<file path="src/rtl/mult_pkg.sv">
// Shared constants, state encoding and payload types for the multiplier job sequencer.
package mult_pkg;

  localparam int unsigned OP_W   = 8;
  localparam int unsigned PROD_W = 16;
  localparam int unsigned CNT_W  = 2;

  localparam logic [CNT_W-1:0] CNT_LSB  = 2'b00;
  localparam logic [CNT_W-1:0] CNT_MID0 = 2'b01;
  localparam logic [CNT_W-1:0] CNT_MID1 = 2'b10;
  localparam logic [CNT_W-1:0] CNT_MSB  = 2'b11;

  localparam int unsigned NOMINAL_LATENCY = 5;

  typedef enum logic [2:0] {
    ST_IDLE      = 3'd0,
    ST_ISSUE     = 3'd1,
    ST_RUN       = 3'd2,
    ST_WAIT_DONE = 3'd3,
    ST_HOLD      = 3'd4
  } seq_state_t;

  typedef struct packed {
    logic [OP_W-1:0] a;
    logic [OP_W-1:0] b;
  } op_pair_t;

  // Phase sequence seen by the controller; sticks at the last phase.
  function automatic logic [CNT_W-1:0] next_phase(input logic [CNT_W-1:0] cur);
    case (cur)
      CNT_LSB:  return CNT_MID0;
      CNT_MID0: return CNT_MID1;
      default:  return CNT_MSB;
    endcase
  endfunction

endpackage

</file>
<file path="src/rtl/mult_job_sequencer_if.sv">
// Operand stream, datapath/controller handshake and result stream of the job sequencer.
interface mult_job_sequencer_if;
  import mult_pkg::*;

  logic              op_valid;
  logic              op_ready;
  logic [OP_W-1:0]   op_a;
  logic [OP_W-1:0]   op_b;
  logic [OP_W-1:0]   dataa;
  logic [OP_W-1:0]   datab;
  logic              start;
  logic [CNT_W-1:0]  count;
  logic              done;
  logic [PROD_W-1:0] product;
  logic              res_valid;
  logic              res_ready;
  logic [PROD_W-1:0] res_product;
  logic              res_err;

  modport master (
    input  op_valid, op_a, op_b, done, product, res_ready,
    output op_ready, dataa, datab, start, count, res_valid, res_product, res_err
  );

  modport slave (
    output op_valid, op_a, op_b, done, product, res_ready,
    input  op_ready, dataa, datab, start, count, res_valid, res_product, res_err
  );

endinterface

</file>
<file path="src/rtl/mult_operand_fifo.sv">
// Small synchronous FIFO holding queued operand pairs; DEPTH must be a power of two.
module mult_operand_fifo #(
  parameter int unsigned DEPTH = 4,
  parameter int unsigned WIDTH = 16
) (
  input  logic             clk,
  input  logic             reset_a,
  input  logic             push_i,
  input  logic             pop_i,
  input  logic [WIDTH-1:0] wdata_i,
  output logic [WIDTH-1:0] rdata_o,
  output logic             full_o,
  output logic             empty_o
);

  localparam int unsigned AW = $clog2(DEPTH);
  localparam int unsigned CW = $clog2(DEPTH + 1);

  logic [WIDTH-1:0] mem_q [DEPTH];
  logic [AW-1:0]    wr_ptr_q;
  logic [AW-1:0]    rd_ptr_q;
  logic [CW-1:0]    cnt_q;
  logic             do_push;
  logic             do_pop;

  // A push into a full queue is legal when the head leaves in the same cycle.
  assign do_pop  = pop_i && !empty_o;
  assign do_push = push_i && (!full_o || do_pop);
  assign full_o  = (cnt_q == CW'(DEPTH));
  assign empty_o = (cnt_q == '0);
  assign rdata_o = mem_q[rd_ptr_q];

  always_ff @(posedge clk) begin
    if (do_push) mem_q[wr_ptr_q] <= wdata_i;
  end

  always_ff @(posedge clk or negedge reset_a) begin
    if (!reset_a) begin
      wr_ptr_q <= '0;
      rd_ptr_q <= '0;
      cnt_q    <= '0;
    end else begin
      if (do_push) wr_ptr_q <= wr_ptr_q + AW'(1);
      if (do_pop)  rd_ptr_q <= rd_ptr_q + AW'(1);
      case ({do_push, do_pop})
        2'b10:   cnt_q <= cnt_q + CW'(1);
        2'b01:   cnt_q <= cnt_q - CW'(1);
        default: cnt_q <= cnt_q;
      endcase
    end
  end

endmodule

</file>
<file path="src/rtl/mult_job_sequencer.sv">
// Queues operand pairs, sequences start/count for the multiplier controller,
// retries stalled jobs and returns products on a valid/ready result stream.
module mult_job_sequencer
  import mult_pkg::*;
#(
  parameter int unsigned DEPTH     = 4,
  parameter int unsigned TIMEOUT   = 8,
  parameter int unsigned MAX_RETRY = 2
) (
  input  logic                 clk,
  input  logic                 reset_a,
  mult_job_sequencer_if.master bus
);

  localparam int unsigned TMO_W = $clog2(TIMEOUT + 1);
  localparam int unsigned RTY_W = (MAX_RETRY < 1) ? 1 : $clog2(MAX_RETRY + 1);
  localparam int unsigned PAY_W = $bits(op_pair_t);

  localparam logic [TMO_W-1:0] TMO_LAST = TMO_W'(TIMEOUT - 1);
  localparam logic [TMO_W-1:0] TMO_SAT  = TMO_W'(TIMEOUT);
  localparam logic [RTY_W-1:0] RTY_MAX  = RTY_W'(MAX_RETRY);

  seq_state_t        state_q, state_d;
  logic              start_q, start_d;
  logic [CNT_W-1:0]  count_q, count_d;
  logic [OP_W-1:0]   dataa_q, dataa_d;
  logic [OP_W-1:0]   datab_q, datab_d;
  logic [TMO_W-1:0]  tmo_q, tmo_d;
  logic [RTY_W-1:0]  retry_q, retry_d;
  logic              res_valid_q, res_valid_d;
  logic              res_err_q, res_err_d;
  logic [PROD_W-1:0] res_product_q, res_product_d;

  logic              fifo_push;
  logic              fifo_pop;
  logic              fifo_full;
  logic              fifo_empty;
  op_pair_t          fifo_wdata;
  op_pair_t          fifo_rdata;
  logic [PAY_W-1:0]  fifo_rdata_raw;
  logic              job_end;
  logic              job_fail;

  assign fifo_push  = bus.op_valid && !fifo_full;
  assign fifo_wdata = '{a: bus.op_a, b: bus.op_b};
  assign fifo_rdata = op_pair_t'(fifo_rdata_raw);

  mult_operand_fifo #(
    .DEPTH (DEPTH),
    .WIDTH (PAY_W)
  ) u_fifo (
    .clk     (clk),
    .reset_a (reset_a),
    .push_i  (fifo_push),
    .pop_i   (fifo_pop),
    .wdata_i (fifo_wdata),
    .rdata_o (fifo_rdata_raw),
    .full_o  (fifo_full),
    .empty_o (fifo_empty)
  );

  // Next-state, counters and result register.
  always_comb begin
    state_d       = state_q;
    start_d       = 1'b0;
    count_d       = count_q;
    dataa_d       = dataa_q;
    datab_d       = datab_q;
    tmo_d         = tmo_q;
    retry_d       = retry_q;
    res_valid_d   = res_valid_q && !bus.res_ready;
    res_err_d     = res_err_q;
    res_product_d = res_product_q;
    fifo_pop      = 1'b0;
    job_end       = 1'b0;
    job_fail      = 1'b0;

    case (state_q)
      ST_IDLE: begin
        if (!fifo_empty && (!res_valid_q || bus.res_ready)) state_d = ST_ISSUE;
      end
      ST_ISSUE: begin
        // A re-issue keeps the operands already on the datapath.
        if (retry_q == '0) begin
          fifo_pop = 1'b1;
          dataa_d  = fifo_rdata.a;
          datab_d  = fifo_rdata.b;
        end
        tmo_d   = TMO_W'(1);
        state_d = ST_RUN;
      end
      ST_RUN: begin
        if (tmo_q != TMO_SAT) tmo_d = tmo_q + TMO_W'(1);
        count_d = next_phase(count_q);
        if (bus.done)                 job_end = 1'b1;
        else if (count_q == CNT_MSB)  state_d = ST_WAIT_DONE;
      end
      ST_WAIT_DONE: begin
        if (tmo_q != TMO_SAT) tmo_d = tmo_q + TMO_W'(1);
        if (bus.done) begin
          job_end = 1'b1;
        end else if (tmo_q >= TMO_LAST) begin
          if (retry_q >= RTY_MAX) begin
            job_fail = 1'b1;
          end else begin
            retry_d = retry_q + RTY_W'(1);
            state_d = ST_ISSUE;
          end
        end
      end
      ST_HOLD: begin
        if (!res_valid_q || bus.res_ready) state_d = ST_IDLE;
      end
      default: state_d = ST_IDLE;
    endcase

    // Post a result; chain straight into the next job only if the consumer is ready.
    if (job_end || job_fail) begin
      res_valid_d   = 1'b1;
      res_err_d     = job_fail;
      res_product_d = job_end ? bus.product : '0;
      retry_d       = '0;
      if (!bus.res_ready)   state_d = ST_HOLD;
      else if (!fifo_empty) state_d = ST_ISSUE;
      else                  state_d = ST_IDLE;
    end

    if (state_d == ST_ISSUE) begin
      start_d = 1'b1;
      count_d = CNT_LSB;
    end
  end

  always_ff @(posedge clk or negedge reset_a) begin
    if (!reset_a) begin
      state_q       <= ST_IDLE;
      start_q       <= 1'b0;
      count_q       <= CNT_LSB;
      dataa_q       <= '0;
      datab_q       <= '0;
      tmo_q         <= '0;
      retry_q       <= '0;
      res_valid_q   <= 1'b0;
      res_err_q     <= 1'b0;
      res_product_q <= '0;
    end else begin
      state_q       <= state_d;
      start_q       <= start_d;
      count_q       <= count_d;
      dataa_q       <= dataa_d;
      datab_q       <= datab_d;
      tmo_q         <= tmo_d;
      retry_q       <= retry_d;
      res_valid_q   <= res_valid_d;
      res_err_q     <= res_err_d;
      res_product_q <= res_product_d;
    end
  end

  assign bus.op_ready    = !fifo_full;
  assign bus.dataa       = dataa_q;
  assign bus.datab       = datab_q;
  assign bus.start       = start_q;
  assign bus.count       = count_q;
  assign bus.res_valid   = res_valid_q;
  assign bus.res_product = res_product_q;
  assign bus.res_err     = res_err_q;

endmodule
</file>
<file path="src/flat_wrapper.sv">
// flat-port wrapper written by rule: the top's interface ports become plain ports
module mult_job_sequencer_flat import mult_pkg::*;
#(
  parameter int unsigned DEPTH     = 4,
  parameter int unsigned TIMEOUT   = 8,
  parameter int unsigned MAX_RETRY = 2
)
  (clk, reset_a, bus_op_valid, bus_op_a, bus_op_b, bus_done, bus_product, bus_res_ready, bus_op_ready, bus_dataa, bus_datab, bus_start, bus_count, bus_res_valid, bus_res_product, bus_res_err);
  mult_job_sequencer_if bus_i ();
  input  logic clk;
  input  logic reset_a;
  input wire logic [$bits(bus_i.op_valid)-1:0] bus_op_valid;
  input wire logic [$bits(bus_i.op_a)-1:0] bus_op_a;
  input wire logic [$bits(bus_i.op_b)-1:0] bus_op_b;
  input wire logic [$bits(bus_i.done)-1:0] bus_done;
  input wire logic [$bits(bus_i.product)-1:0] bus_product;
  input wire logic [$bits(bus_i.res_ready)-1:0] bus_res_ready;
  output wire logic [$bits(bus_i.op_ready)-1:0] bus_op_ready;
  output wire logic [$bits(bus_i.dataa)-1:0] bus_dataa;
  output wire logic [$bits(bus_i.datab)-1:0] bus_datab;
  output wire logic [$bits(bus_i.start)-1:0] bus_start;
  output wire logic [$bits(bus_i.count)-1:0] bus_count;
  output wire logic [$bits(bus_i.res_valid)-1:0] bus_res_valid;
  output wire logic [$bits(bus_i.res_product)-1:0] bus_res_product;
  output wire logic [$bits(bus_i.res_err)-1:0] bus_res_err;
  assign bus_i.op_valid = bus_op_valid;
  assign bus_i.op_a = bus_op_a;
  assign bus_i.op_b = bus_op_b;
  assign bus_i.done = bus_done;
  assign bus_i.product = bus_product;
  assign bus_i.res_ready = bus_res_ready;
  assign bus_op_ready = bus_i.op_ready;
  assign bus_dataa = bus_i.dataa;
  assign bus_datab = bus_i.datab;
  assign bus_start = bus_i.start;
  assign bus_count = bus_i.count;
  assign bus_res_valid = bus_i.res_valid;
  assign bus_res_product = bus_i.res_product;
  assign bus_res_err = bus_i.res_err;
  mult_job_sequencer #(.DEPTH(DEPTH), .TIMEOUT(TIMEOUT), .MAX_RETRY(MAX_RETRY)) u_core (.clk(clk), .reset_a(reset_a), .bus(bus_i));
endmodule
</file>
<file path="config.mk">
export PLATFORM = asap7
export DESIGN_NAME = mult_job_sequencer_flat
export DESIGN_NICKNAME = d
export VERILOG_FILES = /design/src/rtl/mult_pkg.sv /design/src/rtl/mult_job_sequencer_if.sv /design/src/rtl/mult_operand_fifo.sv /design/src/rtl/mult_job_sequencer.sv /design/src/flat_wrapper.sv
export SDC_FILE = /design/constraint.sdc
export NUM_CORES = 1
export LEC_CHECK = 0
export ABC_CLOCK_PERIOD_IN_PS = 250
export BUFFER_PORTS_ARGS = -buffer_cell BUFx2_ASAP7_75t_R
export CORE_ASPECT_RATIO = 1.5
export CORE_UTILIZATION = 35
export CORNER = BC
export DETAILED_ROUTE_END_ITERATION = 12
export PLACE_DENSITY = 0.58
export SYNTH_ARGS = -nofsm -noshare
export SYNTH_HDL_FRONTEND = slang
export SYNTH_SLANG_ARGS = --single-unit
export TNS_END_PERCENT = 1
</file>
<file path="constraint.sdc">
# times in ps, capacitances in fF
create_clock -name clk -period 250 [get_ports clk]
set_input_delay 12.5 -clock clk [delete_from_list [all_inputs] [get_ports clk]]
set_output_delay 12.5 -clock clk [all_outputs]
set_load 2 [all_outputs]
</file>
==> impl_metrics.csv, run 1 <==
group,metric,value,unit
worst_setup_path,crit_required,306,ps
worst_setup_path,r2r-end,"u_core.u_fifo.mem_q[0][1]$_DFFE_PP_",
worst_setup_path,worst-endpoint-arrival,278,ps
synth,ys_warn_count,1,
floorplan,rows,66,
timing,period_share,88.74,%
worst_setup_path,crit_slowest_cell,"DFFASRHQNx1",
worst_hold_path,hp-class,"primary input to flop",
cts,clock_latency,62,ps
pwr,powerDensity,41370,mW/mm²
worst_setup_path,critical_path_buf_inv_count,2,
routing,route.m4.wl,100,µm
worst_hold_path,hold_depth,5,
timing,fin_ws,28.15,ps
worst_hold_path,worstHoldEndpoint,"u_core.u_fifo.mem_q[3][15]$_DFFE_PP_",
routing,dr.pass1.iters,4,
timing,finalClockSkew,4.178,ps
cts,clock_sinks,117,
global_routing,grt_pass1_wl,2.527,mm
timing,slew_viol_final,0,
synth,synth.avg_cell_area,0.1371,µm²
placement,port-buffer-count,74,
finish,fill_cells,1118,
worst_setup_path,critPathTopFamily,"flip-flops",
flow_run,max_cap_viol_count,0,
floorplan,start_util,35.66,%
floorplan,die_y,20.11,µm
synth,synth_xor_area_share,1.258,%
routing,routed-via-count,5676,
placement,place_area,86.42,µm²
worst_setup_path,end_kind,"flop",
finish,nets,857,
routing,post_drt_wl_per_cell,1.621,µm
routing,drtAntennaViolNets,0,
synth,synth-compound-area-share,20.35,%
synth,synth_cell_type_count,30,
cts,path_clk_slew,11,ps
timing,fin_crit,221.8,ps
placement,dp_cells,792,
routing,drt_iter0_drc,115,
status,status,"complete, no violations",
routing,routed-wl-m3,847,µm
timing,worstMarginPinSlew,140.3,ps
placement,preCtsSetupSlack,42.60,ps
timing,slew_headroom,56.16,%
synth,synth_comb_area_leader,"compound AO/OA/AOI/OAI gates",
worst_setup_path,max_stage_delay,60,ps
worst_setup_path,r2r-start,"u_core.u_fifo.cnt_q[0]$_DFFE_PN0P_",
worst_setup_path,r2r_setup_slack,28,ps
worst_setup_path,cp_cell_sequence,"NAND2x1, OA21x2, AND3x1, BUFx3, NOR2x1, AO21x1, BUFx2",
global_routing,grt_max_degree,67,
finish,diodes,0,
worst_setup_path,critPathKind,"flop to flop",
finish,syn2layout_area_growth,33.06,%
timing,fin_tns_setup,0,ps
pwr,p_total,4.212,mW
timing,fmax,4508,MHz
worst_setup_path,reg2regPathDepth,7,
cts,root_buffer,"BUFx4",
finish,finalInstanceArea,101.8,µm²
synth,yosysSeqAreaShare,50.65,%
cts,numCtsBuffers,17,
synth,ys_ff_latch,117,
finish,drive_gt1_share,40.46,%
timing,fin_hold_ws,2.649,ps
routing,route.detailed.drc,0,
pwr,peakVddDrop,7395,µV
finish,postLayoutCoreUtil,47.45,%
floorplan,die_width,14.07,µm
pwr,p_leak,53.28,nW
cts,cts_tree,"built",
finish,layout_common_cells,"220 x BUFx2, 83 x INVx1, 64 x NOR2x1, 64 x DFFHQNx1, 63 x AO21x1",
timing,setup_viol,0,
global_routing,grt_overflow,0,
worst_setup_path,crit_path_start_kind,"flop",
floorplan,pin_count,75,
synth,postSynthCellCount,558,
cts,cts_setup_buffers,0,
worst_hold_path,worstHoldStart,"bus_op_a[7]",
cts,htreeDepth,4,
timing,rsz0062_at_grt,"no",
placement,dp.final_hpwl,1.027,mm
worst_setup_path,path_max_fanout,28,
global_routing,grt_pass1_vias,5501,
timing,hold_viol_final,0,
cts,clk_path_buf_depth,2,
synth,synth-simple-area-share,19.36,%
routing,finalWirelength,1.564,mm
finish,mostFrequentLayoutCell,"BUFx2",
global_routing,grt.total_usage,6.967,%
finish,final_cells,965,
floorplan,coreArea,214.6,µm²
synth,synth_area,76.52,µm²
routing,wl_m2,568,µm
routing,via_per_inst,5.882,
placement,place_congestion,0.5212,
floorplan,die_area,283.0,µm²
synth,synth_fa_ha_area_share,0,%
==> synthesized netlist by cell type <==
master	n	area [µm²]
INVx1	82	3.587
DFFHQNx1	64	18.66
OR3x1	28	2.449
NAND2x1	46	4.024
XOR2x2	1	0.1604
TIEHIx1	1	0.04374
OA31x2	1	0.2187
NAND3x1	2	0.3208
AND2x2	7	0.6124
NOR2x1	64	5.599
XNOR2x2	5	0.8019
AO21x1	63	5.511
BUFx2	31	2.260
BUFx3	3	0.2624
OR4x1	2	0.2041
AO32x1	16	1.866
AOI21x1	3	0.3499
BUFx4f	1	0.1166
AOI211x1	2	0.3499
OA211x2	36	4.199
OA21x2	23	2.347
AND4x1	2	0.2041
AOI22x1	1	0.1458
OR2x2	6	0.5249
OAI21x1	5	0.5832
BUFx6f	1	0.1458
AND3x1	6	0.5249
AND5x1	2	0.2333
OR5x1	1	0.1166
DFFASRHQNx1	53	20.09
==> cell type report <==
| type | instances | area, µm² | area share [%] |
|---|---|---|---|
| multi-input combinational | 322 | 31.35 | 30.79 |
| timing repair buffer | 227 | 16.84 | 16.54 |
| tie | 53 | 2.318 | 2.277 |
| inverter | 82 | 3.587 | 3.523 |
| clock buffer | 30 | 5.001 | 4.912 |
| sequential | 117 | 38.75 | 38.06 |
| tap | 132 | 3.849 | 3.781 |
| clock inverter | 2 | 0.1166 | 0.1146 |
==> logic make-up (layout without fill, tap and decap cells) <==
group	count (synthesis)	after routing
AOI/OAI and AO/OA	150	150
xor gates and xnor gates	6	6
buffers and inverters	118	341
DFF	117	117
other	1	53
and+or+nand+nor	166	166
==> worst max path at each step <==
stage                                            start                                   end  slack [ps]  cells past startpoint
floorplan                  u_core.tmo_q[0]$_DFFE_PN0P_       u_core.bus.count[0]$_DFFE_PN0P_          43                      6
global placement           u_core.state_q[2]$_DFF_PN0_       u_core.bus.count[0]$_DFFE_PN0P_          46                      5
detailed placement  u_core.u_fifo.cnt_q[0]$_DFFE_PN0P_  u_core.u_fifo.mem_q[0][15]$_DFFE_PP_          43                      6
CTS                 u_core.u_fifo.cnt_q[0]$_DFFE_PN0P_   u_core.u_fifo.mem_q[0][1]$_DFFE_PP_          30                      7
global route        u_core.u_fifo.cnt_q[0]$_DFFE_PN0P_   u_core.u_fifo.mem_q[0][1]$_DFFE_PP_          23                      7
finish              u_core.u_fifo.cnt_q[0]$_DFFE_PN0P_   u_core.u_fifo.mem_q[0][1]$_DFFE_PP_          28                      7
==> registers in the layout, summed over array words and instances, names as in the netlist, 3 cells and up <==
register,count
u_core.bus.dataa,8
u_core.bus.datab,8
u_core.bus.res_product,16
u_core.state_q,3
u_core.tmo_q,4
u_core.u_fifo.cnt_q,3
u_core.u_fifo.mem_q,64
==> routing by layer <==
metal	share of wire (%)	vias to the layer above	track usage [%]
M1	-	2312	-
M2	36	3097	13.80
M3	54	213	15.26
M4	6.4	54	2.381
M5	3.1	0	2.344
M6	0	0	0
M7	0	-	0
==> tightest hold or removal path: stages <==
cell    delay [ps]
BUFx2           10
BUFx2           12
BUFx2           12
BUFx2           14
AO21x1          15
==> where the power goes <==
part	switching, mW	internal [mW]
logic	0.837	0.992
clock network	0.280	0.534
registers	0.270	1.30
total	1.39	2.82
==> what timing repair did <==
| action | in CTS | in global routing |
|---|---|---|
| resized for setup | 0 | 0 |
| hold buffers | 141 | 0 |
| hold endpoints to repair | 143 | 0 |
| endpoints found under the setup margin | 0 | 0 |
Note: power is estimated with default switching activity, not from simulation.
==> run 2: changes to the inputs <==
Settings changed: ABC_AREA set to 1, CORE_UTILIZATION 35 to 55, PLACE_DENSITY 0.58 to 0.81, SETUP_SLACK_MARGIN set to 5.0.
==> run 2 against run 1 <==
Effect of this change: non-clock buffer count fell by 20; design area rose by 3.0%; largest power group unchanged; synthesized area rose by 5.3%; critical path type unchanged; the flow now finishes with violations (negative hold slack); sequential power barely moved; clock skew fell by 0.59 ps; die area fell by 29%; first-iteration DRC count fell by 39%.
==> impl_metrics.csv, run 2 <==
group,metric,value,unit
placement,place_area,89.94,µm²
finish,diodes,0,
synth,synth.most_common_cell,"NAND2x1",
cts,path_clk_slew,10,ps
floorplan,pin_count,75,
placement,port-buffer-count,74,
routing,via_per_inst,6.143,
synth,synth_common_cells,"82 x NAND2x1, 80 x INVx1, 64 x DFFHQNx1, 56 x OAI21x1",
cts,numCtsBuffers,17,
routing,finalWirelength,1.561,mm
global_routing,grt.total_usage,10.11,%
worst_setup_path,path_max_fanout,29,
pwr,p_leak,56.09,nW
timing,hold_viol_final,2,
synth,yosysSeqAreaShare,48.10,%
timing,fin_crit,223.4,ps
cts,htreeDepth,4,
synth,ys_ff_latch,117,
global_routing,grt_pass1_vias,5773,
synth,synthFlopType,"DFFHQNx1",
timing,fin_ws,26.57,ps
floorplan,start_util,56.23,%
finish,largest_register_ffs,64,
routing,routed-via-count,5762,
cts,cts_setup_buffers,0,
timing,fmax,4476,MHz
routing,drtAntennaViolNets,0,
synth,ys_warn_count,1,
worst_setup_path,cp_cell_sequence,"NAND2x2, INVx3, NAND2x2, NAND2x2, OR3x2, BUFx6f, NAND2x1, OAI21x1",
worst_setup_path,max_stage_delay,58,ps
cts,root_buffer,"BUFx4",
timing,finalClockSkew,3.587,ps
timing,setup_viol,0,
floorplan,rows,54,
timing,period_share,89.37,%
finish,syn2layout_area_growth,30.09,%
routing,route.detailed.drc,0,
synth,synth_cell_type_count,30,
routing,post_drt_wl_per_cell,1.664,µm
finish,finalInstanceArea,104.8,µm²
placement,dp.final_hpwl,1.045,mm
routing,drt_iter0_drc,70,
global_routing,grt_max_degree,54,
cts,cts_tree,"built",
flow_run,max_cap_viol_count,0,
timing,worstMarginPinSlew,180.3,ps
placement,place_congestion,0.5264,
pwr,peakVddDrop,13150,µV
routing,dr.pass1.iters,4,
floorplan,die_area,199.9,µm²
worst_setup_path,crit_required,305,ps
timing,fin_hold_ws,-2.219,ps
pwr,p_total,4.334,mW
status,failed_checks,"negative hold slack",
timing,rsz0062_at_grt,"no",
placement,preCtsSetupSlack,33.18,ps
cts,clock_sinks,117,
timing,slew_headroom,43.67,%
synth,async_flop_share,45.30,%
timing,slew_viol_final,0,
worst_setup_path,crit_slowest_cell,"DFFASRHQNx1",
worst_setup_path,crit_path_start_kind,"flop",
worst_setup_path,critPathKind,"flop to flop",
finish,layout_common_cells,"197 x BUFx2, 82 x NAND2x1, 80 x INVx1",
floorplan,die_y,16.82,µm
synth,synth_area,80.57,µm²
synth,postSynthCellCount,571,
synth,synthTopCellsByArea,"DFFASRHQNx1 25%, DFFHQNx1 23%, NAND2x1 8.9%, OAI21x1 8.1%, AO21x1 5.8%",
global_routing,grt_overflow,0,
synth,synth.avg_cell_area,0.1411,µm²
finish,drive_gt1_share,37.95,%
finish,top_register,"u_core.u_fifo.mem_q",
worst_setup_path,cp_common_cell,"NAND2x2",
global_routing,grt_pass1_wl,2.641,mm
floorplan,coreArea,143.3,µm²
synth,synth_area_leader_cell,"DFFASRHQNx1",
cts,clock_latency,61,ps
finish,nets,855,
worst_setup_path,worst-endpoint-arrival,279,ps
status,status,"finished with violations",
finish,mostFrequentLayoutCell,"BUFx2",
worst_setup_path,end_kind,"flop",
worst_hold_path,hp-class,"primary input to asynchronous set/reset pin",
finish,fill_cells,668,
cts,clk_path_buf_depth,2,
pwr,powerDensity,41350,mW/mm²
timing,fin_tns_setup,0,ps
synth,synth_top_area_share,24.94,%
floorplan,die_width,11.88,µm
==> run 2: changes by cell type after synthesis, moves of 10 or more <==
cell,previous run,this run
OA211x2,36,0
AO32x1,16,0
AOI22x1,1,11
AO22x1,0,17
NAND2x1,46,82
BUFx2,31,15
OA21x2,23,43
NOR2x1,64,19
OAI21x1,5,56
AO21x1,63,53
OR3x1,28,0
==> run 2: repair_timing <==
item / in CTS / in global routing
hold buffers: 120 / 2
hold endpoints to repair: 142 / 2
resized for setup: 0 / 0
endpoints found under the setup margin: 0 / 0
==> run 2: cells by family (layout without fill, tap and decap cells) <==
family | Yosys count | in the layout | share of synthesized area, %
flops | 117 | 117 | 48.10
buf+inv | 116 | 323 | 8.071
xor+xnor | 5 | 5 | 0.9953
compound gates | 187 | 187 | 25.08
simple gates | 145 | 145 | 17.70
other cells | 1 | 53 | 0.05429
==> run 2: cell type report <==
type | instances | area [µm²] | area share, %
multi-input cells | 337 | 35.27 | 33.65
repair buffers | 207 | 15.54 | 14.83
tie cells | 53 | 2.318 | 2.212
flip-flops and latches | 117 | 38.75 | 36.97
clock inverters | 4 | 0.2916 | 0.2782
inverters | 85 | 3.805 | 3.631
clock buffers | 27 | 5.686 | 5.425
well taps | 108 | 3.149 | 3.005
==> run 2: per-layer routing <==
metal  vias up  GRT usage (%)  wire (µm)
M3         304          23.17        877
M7           -              0          0
M6           0              0          0
M4          50          2.503        133
M2        3120          20.57        512
M5           0          2.521         39
M1        2288              -          -
==> run 2: worst max-delay path, delay by kind of cell, from the launching register on <==
kind,cells,cell delay (ps)
DFF,1,58
buffers and inverters,2,31
AOI/OAI and AO/OA,1,11
and+or+nand+nor,5,100
==> run 2: per-stage QoR <==
stage,utilization (%),instances
2_1_floorplan,-,623
3_3_place_gp,62.77,785
3_5_place_dp,62.77,785
4_1_cts,73.05,936
5_1_grt,73.15,938
6_report,73.15,938
==> run 2: power breakdown <==
part / switching, mW / internal, mW / leakage [nW] / total (mW)
sequential: 0.256 / 1.29 / 15.8 / 1.54
combinational: 0.989 / 0.863 / 34.7 / 1.85
clock: 0.299 / 0.641 / 5.62 / 0.940
total: 1.54 / 2.79 / 56.1 / 4.33
==> run 2: worst paths after layout <==
kind	from	to	slack, ps	depth (start not counted)
setup reg to reg	u_core.u_fifo.cnt_q[0]$_DFFE_PN0P_	u_core.u_fifo.mem_q[0][11]$_DFFE_PP_	27	8
setup / recovery	u_core.u_fifo.cnt_q[0]$_DFFE_PN0P_	u_core.u_fifo.mem_q[0][11]$_DFFE_PP_	27	8
hold reg to reg	u_core.u_fifo.mem_q[3][0]$_DFFE_PP_	u_core.u_fifo.mem_q[3][0]$_DFFE_PP_	35	1
max in group asynchronous	reset_a	u_core.bus.datab[7]$_DFFE_PN0P_	212	2
min in group clk	bus_done	u_core.retry_q[0]$_DFFE_PN0P_	1	4
hold / removal	reset_a	u_core.bus.res_valid$_DFF_PN0_	-2	2
==> run 3: changes to the inputs <==
Settings changed: ABC_CLOCK_PERIOD_IN_PS 250 to not set.
Clock period 250 ps to 210 ps, I/O delays scaled along.
==> run 3 against run 2 <==
Effect of this change: the flow now finishes without violations; die area unchanged; critical path depth decreased by 1; via count rose by 1.6%; critical path type unchanged; largest cell class unchanged; largest power group unchanged.
==> impl_metrics.csv, run 3 (synthesis results as in run 2) <==
group,metric,value,unit
cts,htreeDepth,4,
timing,hold_viol_final,0,
timing,finalClockSkew,4.200,ps
cts,clk_path_buf_depth,2,
worst_setup_path,end_kind,"flop",
worst_setup_path,max_stage_delay,50,ps
routing,wl_m2,531,µm
routing,dr.pass1.iters,4,
cts,root_buffer,"BUFx4",
floorplan,die_y,16.82,µm
finish,mostFrequentLayoutCell,"BUFx2",
finish,finalInstanceArea,106.5,µm²
worst_hold_path,hp-class,"primary input to flop",
pwr,powerDensity,48420,mW/mm²
timing,setup_viol,0,
worst_setup_path,cp_cell_sequence,"NAND2x2, OA21x2, AND3x1, BUFx8, NAND2x1, BUFx2, OAI21x1",
floorplan,die_width,11.88,µm
pwr,p_leak,57.32,nW
routing,routed-via-count,5855,
global_routing,grt_overflow,0,
finish,diodes,0,
floorplan,die_area,199.9,µm²
placement,place_congestion,0.5638,
cts,clock_latency,61,ps
cts,clock_sinks,117,
routing,drt_iter0_drc,83,
worst_setup_path,crit_slowest_cell,"DFFASRHQNx1",
routing,post_drt_wl_per_cell,1.683,µm
worst_setup_path,path_max_fanout,32,
timing,fin_tns_setup,0,ps
timing,fmax,4945,MHz
worst_setup_path,critical_path_buf_inv_count,2,
routing,route.detailed.drc,0,
placement,dp.final_hpwl,1.043,mm
finish,top_register,"u_core.u_fifo.mem_q",
worst_setup_path,critPathKind,"flop to flop",
timing,fin_crit,202.2,ps
timing,slew_headroom,60.32,%
worst_setup_path,crit_path_start_kind,"flop",
cts,numCtsBuffers,17,
cts,cts_tree,"built",
routing,via_per_inst,6.080,
placement,port-buffer-count,74,
global_routing,grt_max_degree,54,
finish,syn2layout_area_growth,32.17,%
floorplan,coreArea,143.3,µm²
routing,route.m4.wl,135,µm
status,status,"complete, no violations",
flow_run,max_cap_viol_count,0,
worst_setup_path,worst-endpoint-arrival,250,ps
worst_setup_path,critPathTopFamily,"simple AND/OR/NAND/NOR gates",
timing,slew_viol_final,0,
global_routing,grt_pass1_wl,2.708,mm
pwr,peakVddDrop,15690,µV
global_routing,grt_pass1_vias,5711,
floorplan,rows,54,
routing,drtAntennaViolNets,0,
placement,place_area,90.73,µm²
pwr,p_total,5.156,mW
cts,path_clk_slew,10,ps
timing,period_share,96.30,%
floorplan,pin_count,75,
floorplan,start_util,56.23,%
finish,drive_gt1_share,39.77,%
global_routing,grt.total_usage,10.55,%
timing,rsz0062_at_grt,"yes",
routing,routed-wl-m3,911,µm
timing,worstMarginPinSlew,127.0,ps
worst_setup_path,crit_required,258,ps
routing,finalWirelength,1.621,mm
finish,nets,879,
finish,layout_common_cells,"211 x BUFx2, 82 x NAND2x1, 80 x INVx1",
finish,largest_register_ffs,64,
[run 3: changes by cell type in the layout (fill, tap and decap cells not counted)]
cell,delta
BUFx3,+11
INVx3,+1
BUFx8,+1
BUFx24,-1
BUFx4f,-1
BUFx2,+14
[run 3: stage by stage]
stage               setup WS [ps]  instances  hold slack (ps)  util, %
detailed placement          12.08        794            26.19    63.32
global route                3.813        963            1.101    74.32
CTS                         12.43        960           0.2886    74.08
finish                      7.767        963            2.736    74.32
floorplan                   13.25        623           -6.404        -
global placement            16.77        794            25.91    63.32
[run 3: power breakdown]
group	total, mW	leakage [nW]	internal, mW	switching [mW]
registers	1.81	15.8	1.53	0.284
logic	2.28	36.3	1.07	1.22
clock network	1.06	5.23	0.705	0.351
[run 3: final timing paths]
path | startpoint | to | slack (ps) | cells past startpoint
setup / recovery | u_core.u_fifo.cnt_q[0]$_DFFE_PN0P_ | u_core.u_fifo.mem_q[3][7]$_DFFE_PP_ | 8 | 7
hold / removal | bus_product[5] | u_core.bus.res_product[5]$_DFFE_PN0P_ | 3 | 5
setup reg to reg | u_core.u_fifo.cnt_q[0]$_DFFE_PN0P_ | u_core.u_fifo.mem_q[3][7]$_DFFE_PP_ | 8 | 7
hold reg to reg | u_core.u_fifo.mem_q[3][1]$_DFFE_PP_ | u_core.u_fifo.mem_q[3][1]$_DFFE_PP_ | 34 | 1
max in group asynchronous | reset_a | u_core.bus.dataa[6]$_DFFE_PN0P_ | 163 | 5
min in group asynchronous | reset_a | u_core.bus.res_err$_DFFE_PN0P_ | 14 | 5
[run 3: what timing repair did]
item / in CTS / in global routing
hold endpoints to repair: 144 / 2
gates resized for setup: 0 / 1
setup buffers: 0 / 2
hold buffers: 134 / 1
endpoints found under the setup margin: 0 / 16
[run 3: layout make-up]
cell class	instances	area, µm²
fillers	695	36.80
multi-input cells	337	35.27
clock inverters	5	0.3645
flip-flops and latches	117	38.75
repair buffers	231	17.54
tie cells	53	2.318
clock buffers	27	5.293
well taps	108	3.149
inverters	85	3.805
[run 3: metal layers]
layer  global-route usage, %  part of all wire [%]  up-vias
M1                         -                     -     2337
M2                     21.79                    33     3186
M3                     23.62                    56      280
M4                     2.872                   8.3       52
M5                     2.806                   2.7        0
M6                         0                     0        0
M7                         0                     0        -
[run 3: worst register-to-register path, stage delays in order (launching register included)]
cell and delay (ps):
DFFASRHQNx1 50, NAND2x2 20, OA21x2 29, AND3x1 22
BUFx8 29, NAND2x1 19, BUFx2 16, OAI21x1 6
